===== src/rtl/ws_bus_master.sv =====
// Cartridge bus initiator: one valid/ready request becomes one nSel/nIO/nOE/nWE bus cycle.
// Latency: handshake to RespValid is SETUP_CYC+STROBE_CYC+HOLD_CYC+1 cycles; accepts are spaced by that plus GAP_CYC.
// Backpressure: ReqReady is high only in IDLE; optional SClk divider is built when WS_BUS_MASTER_SCLK_EN is defined.
module ws_bus_master #(
  parameter int SETUP_CYC  = 2,
  parameter int STROBE_CYC = 4,
  parameter int HOLD_CYC   = 1,
  parameter int GAP_CYC    = 1,
  parameter int SCLK_DIV   = 64
) (
  input  logic        FastClk,
  input  logic        nReset,
  input  logic        ReqValid,
  output logic        ReqReady,
  input  logic        ReqWrite,
  input  logic        ReqIO,
  input  logic [19:0] ReqAddr,
  input  logic [15:0] ReqWData,
  output logic        RespValid,
  output logic [15:0] RespRData,
  output logic        nSel,
  output logic        nIO,
  output logic        nOE,
  output logic        nWE,
  output logic [19:0] Addr,
  output logic [15:0] DataOut,
  output logic        DataOutEn,
  input  logic [15:0] DataIn,
  output logic        SClk
);

  // One shared down-counter covers every phase, so it is sized for the longest one.
  localparam int MAX_SH = (SETUP_CYC > HOLD_CYC) ? SETUP_CYC : HOLD_CYC;
  localparam int MAX_SG = (STROBE_CYC > GAP_CYC) ? STROBE_CYC : GAP_CYC;
  localparam int MAX_PH = (MAX_SH > MAX_SG) ? MAX_SH : MAX_SG;
  localparam int CW     = (MAX_PH > 1) ? $clog2(MAX_PH) : 1;

  localparam logic [CW-1:0] SETUP_LD  = CW'(SETUP_CYC - 1);
  localparam logic [CW-1:0] STROBE_LD = CW'(STROBE_CYC - 1);
  localparam logic [CW-1:0] HOLD_LD   = CW'(HOLD_CYC - 1);
  localparam logic [CW-1:0] GAP_LD    = CW'(GAP_CYC - 1);

  typedef enum logic [2:0] {
    IDLE   = 3'd0,
    SETUP  = 3'd1,
    STROBE = 3'd2,
    HOLD   = 3'd3,
    GAP    = 3'd4
  } state_t;

  state_t        state, state_nxt;
  logic [CW-1:0] cnt, cnt_nxt;
  logic          run;
  logic          accept;
  logic          in_cycle;
  logic          cap_write;
  logic          cap_io;
  logic [19:0]   cap_addr;
  logic [15:0]   cap_wdata;
  logic [15:0]   cap_rdata;

  // ReqReady stays low until the first clock after reset release (synchronous release).
  assign ReqReady = run && (state == IDLE);
  assign accept   = ReqValid && ReqReady;

  // Marks the block as out of reset one clock after nReset rises.
  always_ff @(posedge FastClk or negedge nReset) begin
    if (!nReset) run <= 1'b0;
    else         run <= 1'b1;
  end

  // State and phase counter register.
  always_ff @(posedge FastClk or negedge nReset) begin
    if (!nReset) begin
      state <= IDLE;
      cnt   <= '0;
    end else begin
      state <= state_nxt;
      cnt   <= cnt_nxt;
    end
  end

  // Phase sequencing: each phase reloads the counter and advances when it hits zero.
  always_comb begin
    state_nxt = state;
    cnt_nxt   = cnt;
    case (state)
      IDLE: begin
        if (accept) begin
          state_nxt = SETUP;
          cnt_nxt   = SETUP_LD;
        end
      end
      SETUP: begin
        if (cnt == '0) begin
          state_nxt = STROBE;
          cnt_nxt   = STROBE_LD;
        end else begin
          cnt_nxt = cnt - 1'b1;
        end
      end
      STROBE: begin
        if (cnt == '0) begin
          state_nxt = HOLD;
          cnt_nxt   = HOLD_LD;
        end else begin
          cnt_nxt = cnt - 1'b1;
        end
      end
      HOLD: begin
        if (cnt == '0) begin
          state_nxt = GAP;
          cnt_nxt   = GAP_LD;
        end else begin
          cnt_nxt = cnt - 1'b1;
        end
      end
      GAP: begin
        if (cnt == '0) state_nxt = IDLE;
        else           cnt_nxt   = cnt - 1'b1;
      end
      default: begin
        state_nxt = IDLE;
        cnt_nxt   = '0;
      end
    endcase
  end

  // Request capture at the handshake; I/O cycles only carry the low byte of address and data.
  always_ff @(posedge FastClk or negedge nReset) begin
    if (!nReset) begin
      cap_write <= 1'b0;
      cap_io    <= 1'b0;
      cap_addr  <= '0;
      cap_wdata <= '0;
    end else if (accept) begin
      cap_write <= ReqWrite;
      cap_io    <= ReqIO;
      cap_addr  <= ReqIO ? {12'h000, ReqAddr[7:0]} : ReqAddr;
      if (!ReqWrite)  cap_wdata <= '0;
      else if (ReqIO) cap_wdata <= {8'h00, ReqWData[7:0]};
      else            cap_wdata <= ReqWData;
    end
  end

  // Read data is sampled on the last strobe cycle, just before nOE rises.
  always_ff @(posedge FastClk or negedge nReset) begin
    if (!nReset)                             cap_rdata <= '0;
    else if (state == STROBE && cnt == '0)   cap_rdata <= DataIn;
  end

  // Bus pins decode from state so an asynchronous reset releases every strobe at once.
  assign in_cycle  = (state == SETUP) || (state == STROBE) || (state == HOLD);
  assign nSel      = !in_cycle;
  assign nIO       = !(in_cycle && cap_io);
  assign nOE       = !((state == STROBE) && !cap_write);
  assign nWE       = !((state == STROBE) && cap_write);
  assign Addr      = cap_addr;
  assign DataOut   = cap_wdata;
  assign DataOutEn = in_cycle && cap_write;

  // Completion pulse on the first GAP cycle only.
  assign RespValid = (state == GAP) && (cnt == GAP_LD);
  assign RespRData = (RespValid && !cap_write) ? cap_rdata : 16'h0000;

`ifdef WS_BUS_MASTER_SCLK_EN
  localparam int DW = (SCLK_DIV > 1) ? $clog2(SCLK_DIV) : 1;
  localparam logic [DW-1:0] DIV_LAST = DW'(SCLK_DIV - 1);

  logic [DW-1:0] div_cnt;
  logic          sclk_q;

  // Free-running serial clock divider, independent of bus activity.
  always_ff @(posedge FastClk or negedge nReset) begin
    if (!nReset) begin
      div_cnt <= '0;
      sclk_q  <= 1'b0;
    end else if (div_cnt == DIV_LAST) begin
      div_cnt <= '0;
      sclk_q  <= ~sclk_q;
    end else begin
      div_cnt <= div_cnt + 1'b1;
    end
  end

  assign SClk = sclk_q;
`else
  // Without the divider SCLK_DIV has no effect; the serial clock is parked low.
  logic unused_sclk_div;
  assign unused_sclk_div = (SCLK_DIV < 1);
  assign SClk = 1'b0;
`endif

endmodule


===== config.mk =====
export PLATFORM = ihp-sg13g2
export DESIGN_NAME = ws_bus_master
export DESIGN_NICKNAME = d
export VERILOG_FILES = /design/src/rtl/ws_bus_master.sv
export SDC_FILE = /design/constraint.sdc
export NUM_CORES = 1
export LEC_CHECK = 0
export ABC_AREA = 0
export BUFFER_PORTS_ARGS = -buffer_cell sg13g2_buf_2
export CAP_MARGIN = 20
export CELL_PAD_IN_SITES_DETAIL_PLACEMENT = 1
export CELL_PAD_IN_SITES_GLOBAL_PLACEMENT = 1
export CORE_ASPECT_RATIO = 0.5
export CORE_MARGIN = 20
export CORE_UTILIZATION = 35
export DETAILED_ROUTE_END_ITERATION = 10
export PLACE_DENSITY_LB_ADDON = 0.15
export SYNTH_ARGS = -nofsm -noshare
export SYNTH_HDL_FRONTEND = slang
export SYNTH_SLANG_ARGS = --single-unit

===== constraint.sdc =====
create_clock -name FastClk -period 1.3 [get_ports FastClk]
set_clock_uncertainty 0.2 [all_clocks]
set_input_delay 0.13 -clock FastClk [delete_from_list [all_inputs] [get_ports FastClk]]
set_output_delay 0.13 -clock FastClk [all_outputs]
set_load 0.05 [all_outputs]

===== ihp-sg13g2_excerpts/config.mk =====
# Some lines of ihp-sg13g2/config.mk
# The design's config.mk overrides what is set with ?=.
export DONT_USE_CELLS += \
sg13g2_lgcp_1 \
sg13g2_sighold \
sg13g2_slgcp_1 \
sg13g2_dfrbp_2
export IO_PLACER_V ?= Metal2
export IO_PLACER_H ?= Metal3
export MIN_ROUTING_LAYER    ?= Metal2
export MAX_ROUTING_LAYER    ?= Metal5

===== ihp-sg13g2_excerpts/tech.lef =====
# Some lines of ihp-sg13g2/lef/sg13g2_tech.lef
LAYER Metal1
  TYPE ROUTING ;
  DIRECTION HORIZONTAL ;
  PITCH 0.42 ;
  WIDTH 0.16 ;
END Metal1
LAYER Metal2
  TYPE ROUTING ;
  DIRECTION VERTICAL ;
  PITCH 0.48 ;
  WIDTH 0.20 ;
END Metal2
LAYER Metal3
  TYPE ROUTING ;
  DIRECTION HORIZONTAL ;
  PITCH 0.42 ;
  WIDTH 0.20 ;
END Metal3
LAYER Metal4
  TYPE ROUTING ;
  DIRECTION VERTICAL ;
  PITCH 0.48 ;
  WIDTH 0.20 ;
END Metal4
LAYER Metal5
  TYPE ROUTING ;
  DIRECTION HORIZONTAL ;
  PITCH 0.42 ;
  WIDTH 0.20 ;
END Metal5
# Some lines of ihp-sg13g2/lef/sg13g2_stdcell.lef
SITE CoreSite
  CLASS CORE ;
  SIZE 0.48 BY 3.78 ;
END CoreSite

===== ihp-sg13g2_excerpts/setRC.tcl =====
# Some lines of ihp-sg13g2/setRC.tcl
# kohm/um and pF/um, for estimates until the routed wires are extracted.
set_layer_rc -layer Metal2 -resistance 2.53519E-03 -capacitance 1.69121E-04
set_layer_rc -layer Metal3 -resistance 1.54329E-03 -capacitance 1.82832E-04
set_layer_rc -layer Metal4 -resistance 6.31424E-04 -capacitance 1.66454E-04
set_layer_rc -layer Metal5 -resistance 6.84051E-04 -capacitance 8.57431E-05
set_wire_rc -signal -resistance 2.07259E-03 -capacitance 1.73072E-04
set_wire_rc -clock -resistance 2.48603E-03 -capacitance 1.44812E-04

===== ihp-sg13g2_excerpts/cells.lib =====
/* An excerpt, not the whole library; the values are those that the flow read. Cells: for some kinds
   of gate, the type with the most instances after synthesis of the first run. Some cells of the
   worst setup path after layout of the first run are included. Delay tables are given for some arcs
   of that path, cut to the rows and columns near its slews and loads. Other cells, attributes and
   tables are omitted. */
/* ihp-sg13g2/lib/sg13g2_stdcell_typ_1p20V_25C.lib */
library (sg13g2_stdcell_typ_1p20V_25C) {
  delay_model : table_lookup;
  capacitive_load_unit (1,pf);
  leakage_power_unit : "1pW";
  time_unit : "1ns";
  voltage_unit : "1V";
  nom_temperature : 25;
  nom_voltage : 1.2;
  operating_conditions (sg13g2_stdcell_typ_1p20V_25C) {
    process : 1;
    temperature : 25;
    voltage : 1.2;
  }
  lu_table_template (TIMING_DELAY_7x7ds1) {
    variable_1 : input_net_transition;
    variable_2 : total_output_net_capacitance;
  }
  cell (sg13g2_and2_2) {
    area : 10.8864;
    pin (X) {
      direction : "output";
      function : "(A*B)";
      timing () {
        related_pin : "A";
        timing_sense : positive_unate;
        timing_type : combinational;
        cell_rise (TIMING_DELAY_7x7ds1) {
          index_1 ("0.0186, 0.0966");
          index_2 ("0.001, 0.0468");
          values ( \
            "0.0820807, 0.159907", \
            "0.118442, 0.19711" \
          );
        }
      }
    }
    pin (A) {
      direction : "input";
      capacitance : 0.00253864;
      rise_capacitance : 0.00254264;
      fall_capacitance : 0.00253463;
    }
    pin (B) {
      direction : "input";
      capacitance : 0.00255322;
      rise_capacitance : 0.00261141;
      fall_capacitance : 0.00249503;
    }
  }
  cell (sg13g2_buf_2) {
    area : 9.072;
    pin (X) {
      direction : "output";
      function : "A";
      timing () {
        related_pin : "A";
        timing_sense : positive_unate;
        timing_type : combinational;
        cell_rise (TIMING_DELAY_7x7ds1) {
          index_1 ("0.0186, 0.0966, 0.174, 0.3294");
          index_2 ("0.001, 0.0468");
          values ( \
            "0.0560683, 0.126202", \
            "0.0935084, 0.164723", \
            "0.117733, 0.190429", \
            "0.152792, 0.229717" \
          );
        }
      }
    }
    pin (A) {
      direction : "input";
      capacitance : 0.00261926;
      rise_capacitance : 0.002663;
      fall_capacitance : 0.00257552;
    }
  }
  cell (sg13g2_dfrbpq_1) {
    area : 48.9888;
    cell_leakage_power : 510.516;
    pin (Q) {
      direction : "output";
      function : "IQ";
      timing () {
        related_pin : "CLK";
        timing_sense : non_unate;
        timing_type : rising_edge;
        cell_fall (TIMING_DELAY_7x7ds1) {
          index_1 ("0.0186, 0.0966, 0.174");
          index_2 ("0.001, 0.0234, 0.039");
          values ( \
            "0.154285, 0.209118, 0.243731", \
            "0.191894, 0.246853, 0.281603", \
            "0.217177, 0.272107, 0.306819" \
          );
        }
      }
    }
    pin (CLK) {
      direction : "input";
      capacitance : 0.00276968;
      rise_capacitance : 0.00296935;
      fall_capacitance : 0.00253673;
    }
    pin (D) {
      direction : "input";
      capacitance : 0.00141962;
      rise_capacitance : 0.00140953;
      fall_capacitance : 0.00142972;
    }
    pin (RESET_B) {
      direction : "input";
      capacitance : 0.00508666;
      rise_capacitance : 0.00509659;
      fall_capacitance : 0.00507838;
    }
    ff (IQ,IQN) {
      clear : "RESET_B'";
      clocked_on : "CLK";
      next_state : "D";
    }
  }
  cell (sg13g2_nand2_1) {
    area : 7.2576;
    cell_leakage_power : 81.2456;
    pin (Y) {
      direction : "output";
      function : "!(A*B)";
    }
    pin (A) {
      direction : "input";
      capacitance : 0.00288593;
      rise_capacitance : 0.00292764;
      fall_capacitance : 0.00284422;
    }
    pin (B) {
      direction : "input";
      capacitance : 0.00297812;
      rise_capacitance : 0.00309603;
      fall_capacitance : 0.0028602;
    }
  }
  cell (sg13g2_nor3_2) {
    area : 16.3296;
    pin (Y) {
      direction : "output";
      function : "!(A+B+C)";
      timing () {
        related_pin : "B";
        timing_sense : negative_unate;
        timing_type : combinational;
        cell_rise (TIMING_DELAY_7x7ds1) {
          index_1 ("0.0186, 0.0966");
          index_2 ("0.001, 0.0468");
          values ( \
            "0.0646975, 0.269395", \
            "0.0892436, 0.298488" \
          );
        }
      }
    }
    pin (A) {
      direction : "input";
      capacitance : 0.00575969;
      rise_capacitance : 0.00569391;
      fall_capacitance : 0.00582547;
    }
    pin (B) {
      direction : "input";
      capacitance : 0.0057518;
      rise_capacitance : 0.00575015;
      fall_capacitance : 0.00575344;
    }
    pin (C) {
      direction : "input";
      capacitance : 0.00557185;
      rise_capacitance : 0.00574315;
      fall_capacitance : 0.00540054;
    }
  }
  cell (sg13g2_o21ai_1) {
    area : 9.072;
    cell_leakage_power : 126.64;
    pin (Y) {
      direction : "output";
      function : "!((A1+A2)*B1)";
    }
    pin (A1) {
      direction : "input";
      capacitance : 0.00337155;
      rise_capacitance : 0.00346418;
      fall_capacitance : 0.00327892;
    }
    pin (A2) {
      direction : "input";
      capacitance : 0.0033406;
      rise_capacitance : 0.00352754;
      fall_capacitance : 0.00315366;
    }
    pin (B1) {
      direction : "input";
      capacitance : 0.00320963;
      rise_capacitance : 0.00329962;
      fall_capacitance : 0.00311964;
    }
  }
  cell (sg13g2_or2_1) {
    area : 9.072;
    pin (X) {
      direction : "output";
      function : "(A+B)";
      timing () {
        related_pin : "B";
        timing_sense : positive_unate;
        timing_type : combinational;
        cell_fall (TIMING_DELAY_7x7ds1) {
          index_1 ("0.0186, 0.0966, 0.174");
          index_2 ("0.001, 0.0234");
          values ( \
            "0.0860163, 0.150795", \
            "0.117977, 0.183621", \
            "0.140645, 0.207804" \
          );
        }
      }
    }
    pin (A) {
      direction : "input";
      capacitance : 0.00246875;
      rise_capacitance : 0.0024593;
      fall_capacitance : 0.00247819;
    }
    pin (B) {
      direction : "input";
      capacitance : 0.00229712;
      rise_capacitance : 0.00234896;
      fall_capacitance : 0.00224527;
    }
  }
}

Word-level counts from Yosys, hierarchy flattened
Cells that the tools add are included.

Bits of input ports: 57. Register bits: 60.

Multiplexer cells: 15. Equal/unequal tests: 10. $add $sub $neg: 1. Reductions and logical operators: 21.

Operators with widths (count): $mux 16 (3); $mux 20 (1); $mux 3 (5); $pmux 3 s5 (1); $ne 2x2->1 const B (6); $logic_and 1x1->1 (9); $mux 2 (4); $pmux 2 s4 (1); $eq 3x2->1 const B (2); $logic_not 1->1 (5); $reduce_and 5->1 (1); $eq 3x1->1 const B (1); $eq 3x3->1 const B (1); $logic_not 3->1 (1); $logic_not 2->1 (1); $logic_or 1x1->1 (2); $reduce_and 2->1 (1); $reduce_or 2->1 (1); $sub 2x1->2 const B (1).

Depth between registers and ports, before layout
Gate-level depths: netlist of the first run.

Depth in word-level cells: 5. Mapped depth: 8. Mapped depth without buffers: 4.

Least setup slack after synthesis of the first run
Ideal clock, no wire load.

Kind: register to output. From: register state[0]. To: output RespRData[10]. Stages on the path, launching flop included: 7. Setup slack: 0.007 ns. Data arrival time: 0.963 ns. Path buffers: 2. Cell sequence: dfrbpq_1 > buf_4 > nor2_2 > nand2_1 > nor3_2 > buf_2 > and2_1.

Longest elaborated chain between the ends: 4.

RTL lines: start: declaration (line 51) `state_t state, state_nxt;`; start signal: assignment (line 78) `state <= state_nxt;`; $eq 3x3->1 (line 163) `assign RespValid = (state == GAP) && (cnt == GAP_LD);`; $logic_and 1x1->1 (line 163); $logic_and 1x1->1 (line 164) `assign RespRData = (RespValid && !cap_write) ? cap_rdata : 16'h0000;`; $mux 16 (line 164); end: declaration (line 20) `output logic [15:0] RespRData,`.

Every way passes these cells.

Final worst setup path of the first run
From: register cnt[1]. To: output RespRData[6].

Longest elaborated chain between the ends: 4.

RTL lines: start: declaration (line 52) `logic [CW-1:0] cnt, cnt_nxt;`; start signal: assignment (line 79) `cnt <= cnt_nxt;`; $logic_not 2->1 (line 163); $logic_and 1x1->1 (line 163); $logic_and 1x1->1 (line 164); $mux 16 (line 164).

Every way passes these cells.

Use of the excerpt's cells after synthesis of the first run
Cells by type: dfrbpq_1 (count 60, total area 2939.3 um^2); nand2_1 (count 49, total area 355.6 um^2); o21ai_1 (count 35, total area 317.5 um^2); nor3_2 (count 2, total area 32.7 um^2); buf_2 (count 2, total area 18.1 um^2); or2_1 (count 2, total area 18.1 um^2); types not in the excerpt (22) (count 99, total area 1215.6 um^2); all cells (count 249, total area 4897.0 um^2).

Cell delays on the worst setup path of the routed design of the first run
With extracted wires. A load is pins plus wire; the timer also models wire resistance, so a delay can differ from the table's value at that load.

Kind: register to output. Launch clock arrival: 0.2864 ns.

Arcs: dfrbpq_1 (arc CLK -> Q, transitions rise -> fall, input wire delay 0.0000 ns, input slew 0.0269 ns, load 0.0164 pF, arc delay 0.1958 ns, arrival at the output 0.4823 ns); or2_1 (arc B -> X, transitions fall -> fall, input wire delay 0.0001 ns, input slew 0.0582 ns, load 0.0104 pF, arc delay 0.1296 ns, arrival at the output 0.6120 ns); nor3_2 (arc B -> Y, transitions fall -> rise, input wire delay 0.0001 ns, input slew 0.0487 ns, load 0.0121 pF, arc delay 0.1243 ns, arrival at the output 0.7364 ns); buf_2 (arc A -> X, transitions rise -> rise, input wire delay 0.0002 ns, input slew 0.1110 ns, load 0.0161 pF, arc delay 0.1215 ns, arrival at the output 0.8581 ns); buf_8 (arc A -> X, transitions rise -> rise, input wire delay 0.0003 ns, input slew 0.0460 ns, load 0.0344 pF, arc delay 0.0821 ns, arrival at the output 0.9405 ns); and2_2 (arc A -> X, transitions rise -> rise, input wire delay 0.0002 ns, input slew 0.0307 ns, load 0.0175 pF, arc delay 0.1156 ns, arrival at the output 1.0562 ns); buf_8 (arc A -> X, transitions rise -> rise, input wire delay 0.0004 ns, input slew 0.0522 ns, load 0.0575 pF, arc delay 0.0936 ns, arrival at the output 1.1503 ns).

Data arrival time: 1.1518 ns. Data required time: 0.9700 ns. Setup slack: -0.1818 ns.

==> metrics.yaml, run 1 <==
synthesis:
  synth_area_leader_cell: "dfrbpq_1"
  ys_seq_elements: 60
  synth_area_sq_um: 4900
  yosysSeqAreaShare_pct: 60.0
  yosysTopAreaCellShare_pct: 60.0
  synth_cell_types: 28
  syn_area_per_cell_sq_um: 19.7
  syn-instance-count: 249
  ys_warn_count: 1
  synth_area_leaders: "dfrbpq_1 (60%), mux2_1 (7.4%), nand2_1 (7.3%)"
  syn-num-nets: 306
routing:
  detail_route.wirelength_um: 13400
  antenna_left: 0
  drc: 0
  vias: 2517
  drt_iter0_drc: 80
  wl_per_cell_um: 28.2
  firstDrtPassIters: 4
  viasPerCell: 5.30
setup_path:
  setup.worst_path.class: "flip-flop to output port"
  path_max_fanout: 8
  cp.arrival_ns: 1.15
  worstPathCellList: "or2_1 -> nor3_2 -> buf_2 -> buf_8 -> and2_2 -> buf_8"
  cp_common_cell: "buf_8"
  slowest_stage: "dfrbpq_1"
  cp_slowest_stage_delay_ns: 0.20
  required_ns: 0.97
  setup.worst_path.start_class: "flip-flop"
  end_kind: "output port"
grt:
  grt_pass1_vias: 2704
  grt_pass1_wl_um: 19700
  gr-total-overflow: 0
  grt.total_usage_pct: 6.92
  grt_max_degree: 17
  grt_antenna_before_repair: 0
floorplanning:
  die_w_um: 207
  die_h_um: 124
  dieArea_sq_um: 25600
  ios: 117
  num_tap_cells: 0
  core_sq_um: 13300
  rows: 21
  start_util_pct: 36.9
run_status:
  violations: "max-fanout violations, negative setup slack"
  status: "complete, but fails checks"
clock_tree:
  cts_tree: "done"
  htree_num_levels: 4
  cts_buffers: 17
  clockRootBuffer: "buf_8"
  insertion_delay_ns: 0.29
  clock_sinks: 60
  clk_pin_slew_ns: 0.03
  cts_buffer_depth: 2
placement:
  placed_area_sq_um: 6030
  io_buffers: 115
  hpwl_um: 9390
  gp_congestion: 0.541
sta:
  setup_violations: 20
  fmax_mhz: 675
  period_minus_slack_ns: 1.48
  finalHoldViolCount: 0
  post-route-period-util_pct: 114
  drv_fanout: 1
  drv_slew: 0
  rsz0062_at_grt: "true"
  slew-limit-headroom_pct: 86.9
  setup_ws_ns: -0.182
  worst_pin_slew_ns: 0.328
  tns_ns: -2.50
finish:
  drive_above_1_share_pct: 38.3
  finalInstanceArea_sq_um: 8290
  finalNetCount: 530
  layout_common_cells: "buf_2 (109), dlygate4sd3_1 (61), dfrbpq_1 (57)"
  fillers: 771
  antennaDiodeCount: 0
  area_growth_syn_to_layout_pct: 69.3
  layout_commonest_cell: "buf_2"
min_path:
  hp-class: "input port to flip-flop"
pwr:
  ir_drop_mv: 14.0
  p_leak_nw: 363
  p_per_area_nw_per_um2: 1190
job:
  maxCapViolations: 0
-- registers in the layout, indices dropped and copies added (netlist names) --
register and count:
Addr 20, run 1, state 3, DataOut 16, cap_write 1, cap_io 1
cnt 2, cap_rdata 16
-- final timing paths --
check                            from            to  slack, ns  cells past startpoint
max                            cnt[1]  RespRData[6]      -0.18                      6
min                          ReqWrite    DataOut[0]     0.0008                      4
max reg2reg                  state[0]       Addr[0]       0.01                      7
min reg2reg                DataOut[5]    DataOut[5]       0.08                      2
max in group asynchronous      nReset      Addr[17]       0.20                      4
min in group asynchronous      nReset  cap_rdata[5]       0.27                      2
-- logic make-up after synthesis --
group           Yosys count  synth area share [%]
compound gates           41                  7.71
other cells               2                 0.296
xor+xnor                  1                 0.296
mux                      26                  9.86
buf+inv                  20                  4.96
simple gates             99                  16.9
flops                    60                  60.0
-- synthesized netlist by cell type --
cell      number
a21o_1         1
a21oi_1        4
a22oi_1        1
and2_1        18
and3_1         1
buf_1          5
buf_2          2
buf_4          7
buf_8          3
dfrbpq_1      60
inv_1          3
mux2_1        20
mux2_2         6
nand2_1       49
nand2b_1      14
nand2b_2       1
nand3_1        1
nand4_1        1
nor2_1         7
nor2_2         1
nor2b_1        1
nor3_2         2
o21ai_1       35
or2_1          2
or2_2          1
tiehi          1
tielo          1
xor2_1         1
-- layer usage --
layer	wire length, um	up-vias	global-route usage, %
Metal1	-	1318	-
Metal2	8060	1163	19.1
Metal3	5060	36	9.55
Metal4	281	0	0.104
Metal5	0	-	0
-- layout make-up --
cell class / instances / area [sq um] / area share, %
sequential: 60 / 2940 / 35.5
timing repair buffer: 222 / 2820 / 34.0
multi-input combinational: 167 / 1720 / 20.8
clock buffer: 17 / 749 / 9.04
clock inverter: 4 / 21.8 / 0.263
inverter: 3 / 16.3 / 0.197
tie: 2 / 14.5 / 0.175
-- critical path: cells and delay by family, from the launching register on --
kind / cells / cell delay, ns
buffers and inverters: 3 / 0.29
flip-flops: 1 / 0.20
AND/OR/NAND/NOR: 3 / 0.37
-- repair_timing --
| item | CTS | global route |
|---|---|---|
| setup buffers | 8 | 2 |
| hold buffers | 61 | 0 |
| gates resized for setup | 51 | 24 |
| endpoints found under the hold margin | 63 | 0 |
| pin swaps | 14 | 5 |
| setup endpoints to repair | 29 | 64 |
-- power by group --
| group | total [mW] | switching, mW | internal, mW |
|---|---|---|---|
| sequential | 4.05 | 0.320 | 3.73 |
| clock | 2.53 | 0.683 | 1.85 |
| combinational | 3.29 | 1.94 | 1.35 |
-- stage by stage --
step | instances | power [mW] | util [%] | setup WS, ns | hold slack [ns]
2_1_floorplan | 249 | 6.01 | - | 0.00711 | 0.0270
3_3_place_gp | 384 | 6.77 | 45.4 | 0.0270 | 0.0711
3_5_place_dp | 384 | 6.87 | 45.4 | -0.0175 | 0.0750
4_1_cts | 473 | 9.76 | 61.6 | -0.215 | 0.00329
5_1_grt | 475 | 10.3 | 62.5 | -0.249 | 0.0189
6_report | 475 | 9.86 | 62.5 | -0.182 | 0.000768
Power figures use the tool's default switching activity.
==> run 2: changes to the inputs <==
Settings changed: ABC_CLOCK_PERIOD_IN_PS set to 1300, CORE_MARGIN 20 to 25.
==> metrics.yaml, run 2 (same netlist as run 1, synthesis figures left out) <==
run_status:
  status: "complete, but fails checks"
  violations: "max-fanout violations, negative setup slack"
routing:
  drt_iter0_drc: 171
  viasPerCell: 5.37
  firstDrtPassIters: 4
  wl_per_cell_um: 30.7
  detail_route.wirelength_um: 15000
  vias: 2616
  drc: 0
  antenna_left: 0
floorplanning:
  rows: 21
  dieArea_sq_um: 29000
  die_w_um: 217
  core_sq_um: 13200
  ios: 117
  start_util_pct: 37.0
  die_h_um: 134
  num_tap_cells: 0
setup_path:
  setup.worst_path.start_class: "flip-flop"
  cp_slowest_stage_delay_ns: 0.19
  required_ns: 0.97
  rr_endpoint: "cap_rdata[11]"
  crit_start: "state[0]"
  r2r_cells: 7
  crit_end: "RespRData[6]"
  cp_common_cell: "buf_8"
  cp.arrival_ns: 1.15
  path_max_fanout: 8
  setup.worst_path.class: "flip-flop to output port"
  worstReg2RegStart: "state[1]"
  worst-r2r-setup-slack_ns: -0.02
  end_kind: "output port"
  worstPathCellList: "nor2_2 -> nand2_2 -> nor3_2 -> buf_2 -> buf_8 -> and2_1 -> buf_8"
  slowest_stage: "dfrbpq_2"
sta:
  period_minus_slack_ns: 1.48
  worst_pin_slew_ns: 0.349
  post-route-period-util_pct: 114
  whs_ns: 0.00715
  slew-limit-headroom_pct: 86.1
  fmax_mhz: 676
  finalHoldViolCount: 0
  drv_fanout: 1
  drv_slew: 0
  rsz0062_at_grt: "true"
  setup_ws_ns: -0.179
  setup_violations: 31
placement:
  dp_slack_ns: 0.000385
  io_buffers: 115
  placed_cells: 385
  gp_congestion: 0.549
  hpwl_um: 9800
finish:
  antennaDiodeCount: 0
  finalNonFillerCells: 487
  drive_above_1_share_pct: 37.4
  layout_commonest_cell: "buf_2"
  layout_common_cells: "buf_2 (106), dlygate4sd3_1 (67), dfrbpq_1 (56)"
  fin_util_pct: 64.2
  largest_reg_flops: 20
  fillers: 768
  finalNetCount: 542
  area_growth_syn_to_layout_pct: 73.4
clock_tree:
  clock_sinks: 60
  htree_num_levels: 4
  cts_buffer_depth: 2
  clk_pin_slew_ns: 0.03
  clockRootBuffer: "buf_8"
  insertion_delay_ns: 0.29
  cts_tree: "done"
  cts_buffers: 17
grt:
  grt.total_usage_pct: 6.86
  grt_pass1_wl_um: 22200
  gr-total-overflow: 0
  grt_max_degree: 17
  grt_pass1_vias: 2882
  grt_antenna_before_repair: 0
pwr:
  ir_drop_mv: 21.0
  p_per_area_nw_per_um2: 1180
  p_leak_nw: 348
min_path:
  hp-start: "ReqWrite"
  hp-class: "input port to flip-flop"
job:
  maxCapViolations: 0
==> run 2: final cells by class <==
cell class	instances	area (sq um)	area share, %
Timing Repair Buffer	234	3020	35.5
Multi-Input combinational cell	167	1730	20.3
Sequential cell	60	2950	34.7
Inverter	3	18.1	0.214
Clock buffer	17	749	8.82
Clock inverter	4	21.8	0.256
Tie cell	2	14.5	0.171
==> run 2: routing by layer <==
layer   vias to the layer above  wire length, um  GRT usage, %
Metal1                     1336                -             -
Metal2                     1254             9410          19.7
Metal3                       26             5430          9.08
Metal4                        0              111             0
Metal5                        -                0             0
==> run 2: per-stage QoR <==
| step | setup TNS [ns] | area, sq um | total power, mW |
|---|---|---|---|
| after floorplan | 0 | 4900 | 6.01 |
| after global routing | -5.70 | 8490 | 10.4 |
| after CTS | -2.98 | 8260 | 9.76 |
| final | -2.55 | 8490 | 9.99 |
| after global placement | 0 | 6030 | 6.79 |
| after detailed placement | 0 | 6030 | 6.87 |
==> run 2: how the worst min path moves through the flow <==
stage | end | slack (ns) | cells after the start
global placement | DataOut[1] | 0.07 | 2
finish | DataOut[5] | 0.007 | 4
detailed placement | DataOut[14] | 0.08 | 2
CTS | DataOut[6] | 0.006 | 4
global route | DataOut[5] | 0.02 | 4
floorplan | Addr[0] | 0.03 | 0
==> run 2: timing repair <==
action | in CTS | in global routing
setup buffers | 5 | 12
pin swaps | 17 | 6
gates cloned | 0 | 0
endpoints found under the setup margin | 23 | 75
endpoints found under the hold margin | 58 | 0
hold buffers | 68 | 0
gates resized for setup | 49 | 35
==> run 2: power breakdown <==
part	total, mW	switching, mW	internal [mW]
Clock	2.54	0.690	1.85
Sequential	4.04	0.316	3.73
Combinational	3.41	2.01	1.40
Total	9.99	3.01	6.98
==> run 2: worst max-delay path: cells and delay by family (launching register included) <==
kind	cells	cell delay, ns
flops	1	0.19
simple gates	4	0.36
buf+inv	3	0.30
==> run 3: changes to the inputs <==
Settings changed: ABC_CLOCK_PERIOD_IN_PS 1300 to 1700, CORE_UTILIZATION 35 to 39.
Clock period 1.3 ns to 1.7 ns, I/O delays scaled along.
==> metrics.yaml, run 3 (same netlist as run 1, synthesis figures left out) <==
clock_tree:
  insertion_delay_ns: 0.29
  clock_sinks: 60
  cts_tree: "done"
  htree_num_levels: 4
  clockRootBuffer: "buf_8"
  cts_buffer_depth: 2
  clk_pin_slew_ns: 0.03
  cts_buffers: 17
pwr:
  clkPwrFrac_pct: 26.6
  p_int_mw: 5.08
  swShare_pct: 30.2
  p_per_area_nw_per_um2: 932
  power_mw: 7.27
  ir_drop_mv: 14.1
  power.share.sequential_pct: 43.0
  p_leak_nw: 293
  combPwrFrac_pct: 30.4
  power_switching_mw: 2.19
sta:
  slew-limit-headroom_pct: 86.8
  finalHoldViolCount: 0
  setup_ws_ns: 0.0970
  drv_fanout: 1
  tns_ns: 0
  whs_ns: 0.0478
  fmax_mhz: 624
  worst_pin_slew_ns: 0.331
  setup_violations: 0
  drv_slew: 0
  post-route-period-util_pct: 94.3
  period_minus_slack_ns: 1.60
floorplanning:
  dieArea_sq_um: 26900
  rows: 20
  num_tap_cells: 0
  core_sq_um: 11900
  die_h_um: 129
  start_util_pct: 41.0
  ios: 117
  die_w_um: 208
finish:
  finalInstanceArea_sq_um: 7800
  drive_above_1_share_pct: 33.3
  layout_common_cells: "buf_2 (116), dlygate4sd3_1 (60), dfrbpq_1 (58)"
  layout_commonest_cell: "buf_2"
  finalNetCount: 520
  fin_util_pct: 65.4
  fillers: 712
  area_growth_syn_to_layout_pct: 59.4
  largest_reg_flops: 20
  antennaDiodeCount: 0
  finalNonFillerCells: 465
routing:
  vias: 2449
  detail_route.wirelength_um: 13500
  viasPerCell: 5.27
  antenna_left: 0
  wl_per_cell_um: 29.1
  firstDrtPassIters: 4
  metal2Wirelength_um: 8280
  wl_metal3_um: 5040
  wl_metal4_um: 197
  drc: 0
  drt_iter0_drc: 108
setup_path:
  worstPathCellList: "nor2_2 -> nand2_2 -> nor3_2 -> buf_2 -> and2_1 -> buf_2"
  slowest_stage: "dfrbpq_2"
  cp.arrival_ns: 1.23
  path_max_fanout: 8
  path_delay_family: "simple AND/OR/NAND/NOR gates"
  setup.worst_path.start_class: "flip-flop"
  worstReg2RegStart: "state[1]"
  path_buf_inv: 2
  end_kind: "output port"
  cp_common_cell: "buf_2"
  crit_start: "state[1]"
  cp_slowest_stage_delay_ns: 0.23
  setup.worst_path.class: "flip-flop to output port"
  required_ns: 1.33
grt:
  gr-total-overflow: 0
  grt_antenna_before_repair: 0
  grt_pass1_vias: 2712
  grt.total_usage_pct: 6.81
  grt_max_degree: 17
  grt_pass1_wl_um: 20000
job:
  maxCapViolations: 0
run_status:
  violations: "max-fanout violations"
  status: "complete, but fails checks"
placement:
  dp_slack_ns: 0.174
  hpwl_um: 9620
  placed_cells: 378
  gp_congestion: 0.537
  io_buffers: 115
  placed_area_sq_um: 5950
min_path:
  hp-start: "ReqWrite"
  hp-class: "input port to flip-flop"
## run 3: final timing paths
path                                 to  slack, ns  depth (start not counted)
max in group asynchronous  cap_rdata[0]       0.55                          4
hold / removal               DataOut[0]       0.05                          4
setup reg to reg                Addr[9]       0.18                          7
hold reg to reg             DataOut[10]       0.08                          2
setup / recovery           RespRData[4]        0.1                          6
min in group asynchronous    DataOut[7]       0.28                          2
## run 3: tightest hold or removal path, cell delays in order
cell	delay, ns
buf_2	0.07
buf_1	0.15
nand2_1	0.06
o21ai_1	0.05
## run 3: power groups by stage
| stage | combinational, mW | clock, mW | sequential (mW) |
|---|---|---|---|
| floorplan | 0.934 | 0 | 3.67 |
| global placement | 2.04 | 0 | 3.11 |
| detailed placement | 2.08 | 0 | 3.12 |
| CTS | 2.18 | 1.95 | 3.12 |
| global route | 2.38 | 2.03 | 3.20 |
| finish | 2.21 | 1.93 | 3.12 |
## run 3: final cells by class
class / instances / area (sq um) / share of cell area [%]
clock inverters: 4 / 21.8 / 0.279
flip-flops and latches: 60 / 2940 / 37.7
tie cells: 2 / 14.5 / 0.186
multi-input cells: 167 / 1710 / 21.9
inverters: 3 / 16.3 / 0.209
repair buffers: 212 / 2350 / 30.2
clock buffers: 17 / 749 / 9.60
## run 3: repair_timing
| action | in CTS | in global routing |
|---|---|---|
| gates resized for setup | 1 | 13 |
| pin swaps | 2 | 3 |
| setup buffers | 2 | 4 |
| hold buffers | 60 | 0 |
| endpoints found under the setup margin | 13 | 18 |
| endpoints found under the hold margin | 58 | 0 |
## run 3: layer usage
layer / GRT usage [%] / up-vias / share of wire, %
Metal3: 9.51 / 36 / 37
Metal4: 0.0849 / 2 / 1.5
Metal1: - / 1302 / -
Metal5: 0 / - / 0.044
Metal2: 18.8 / 1109 / 61
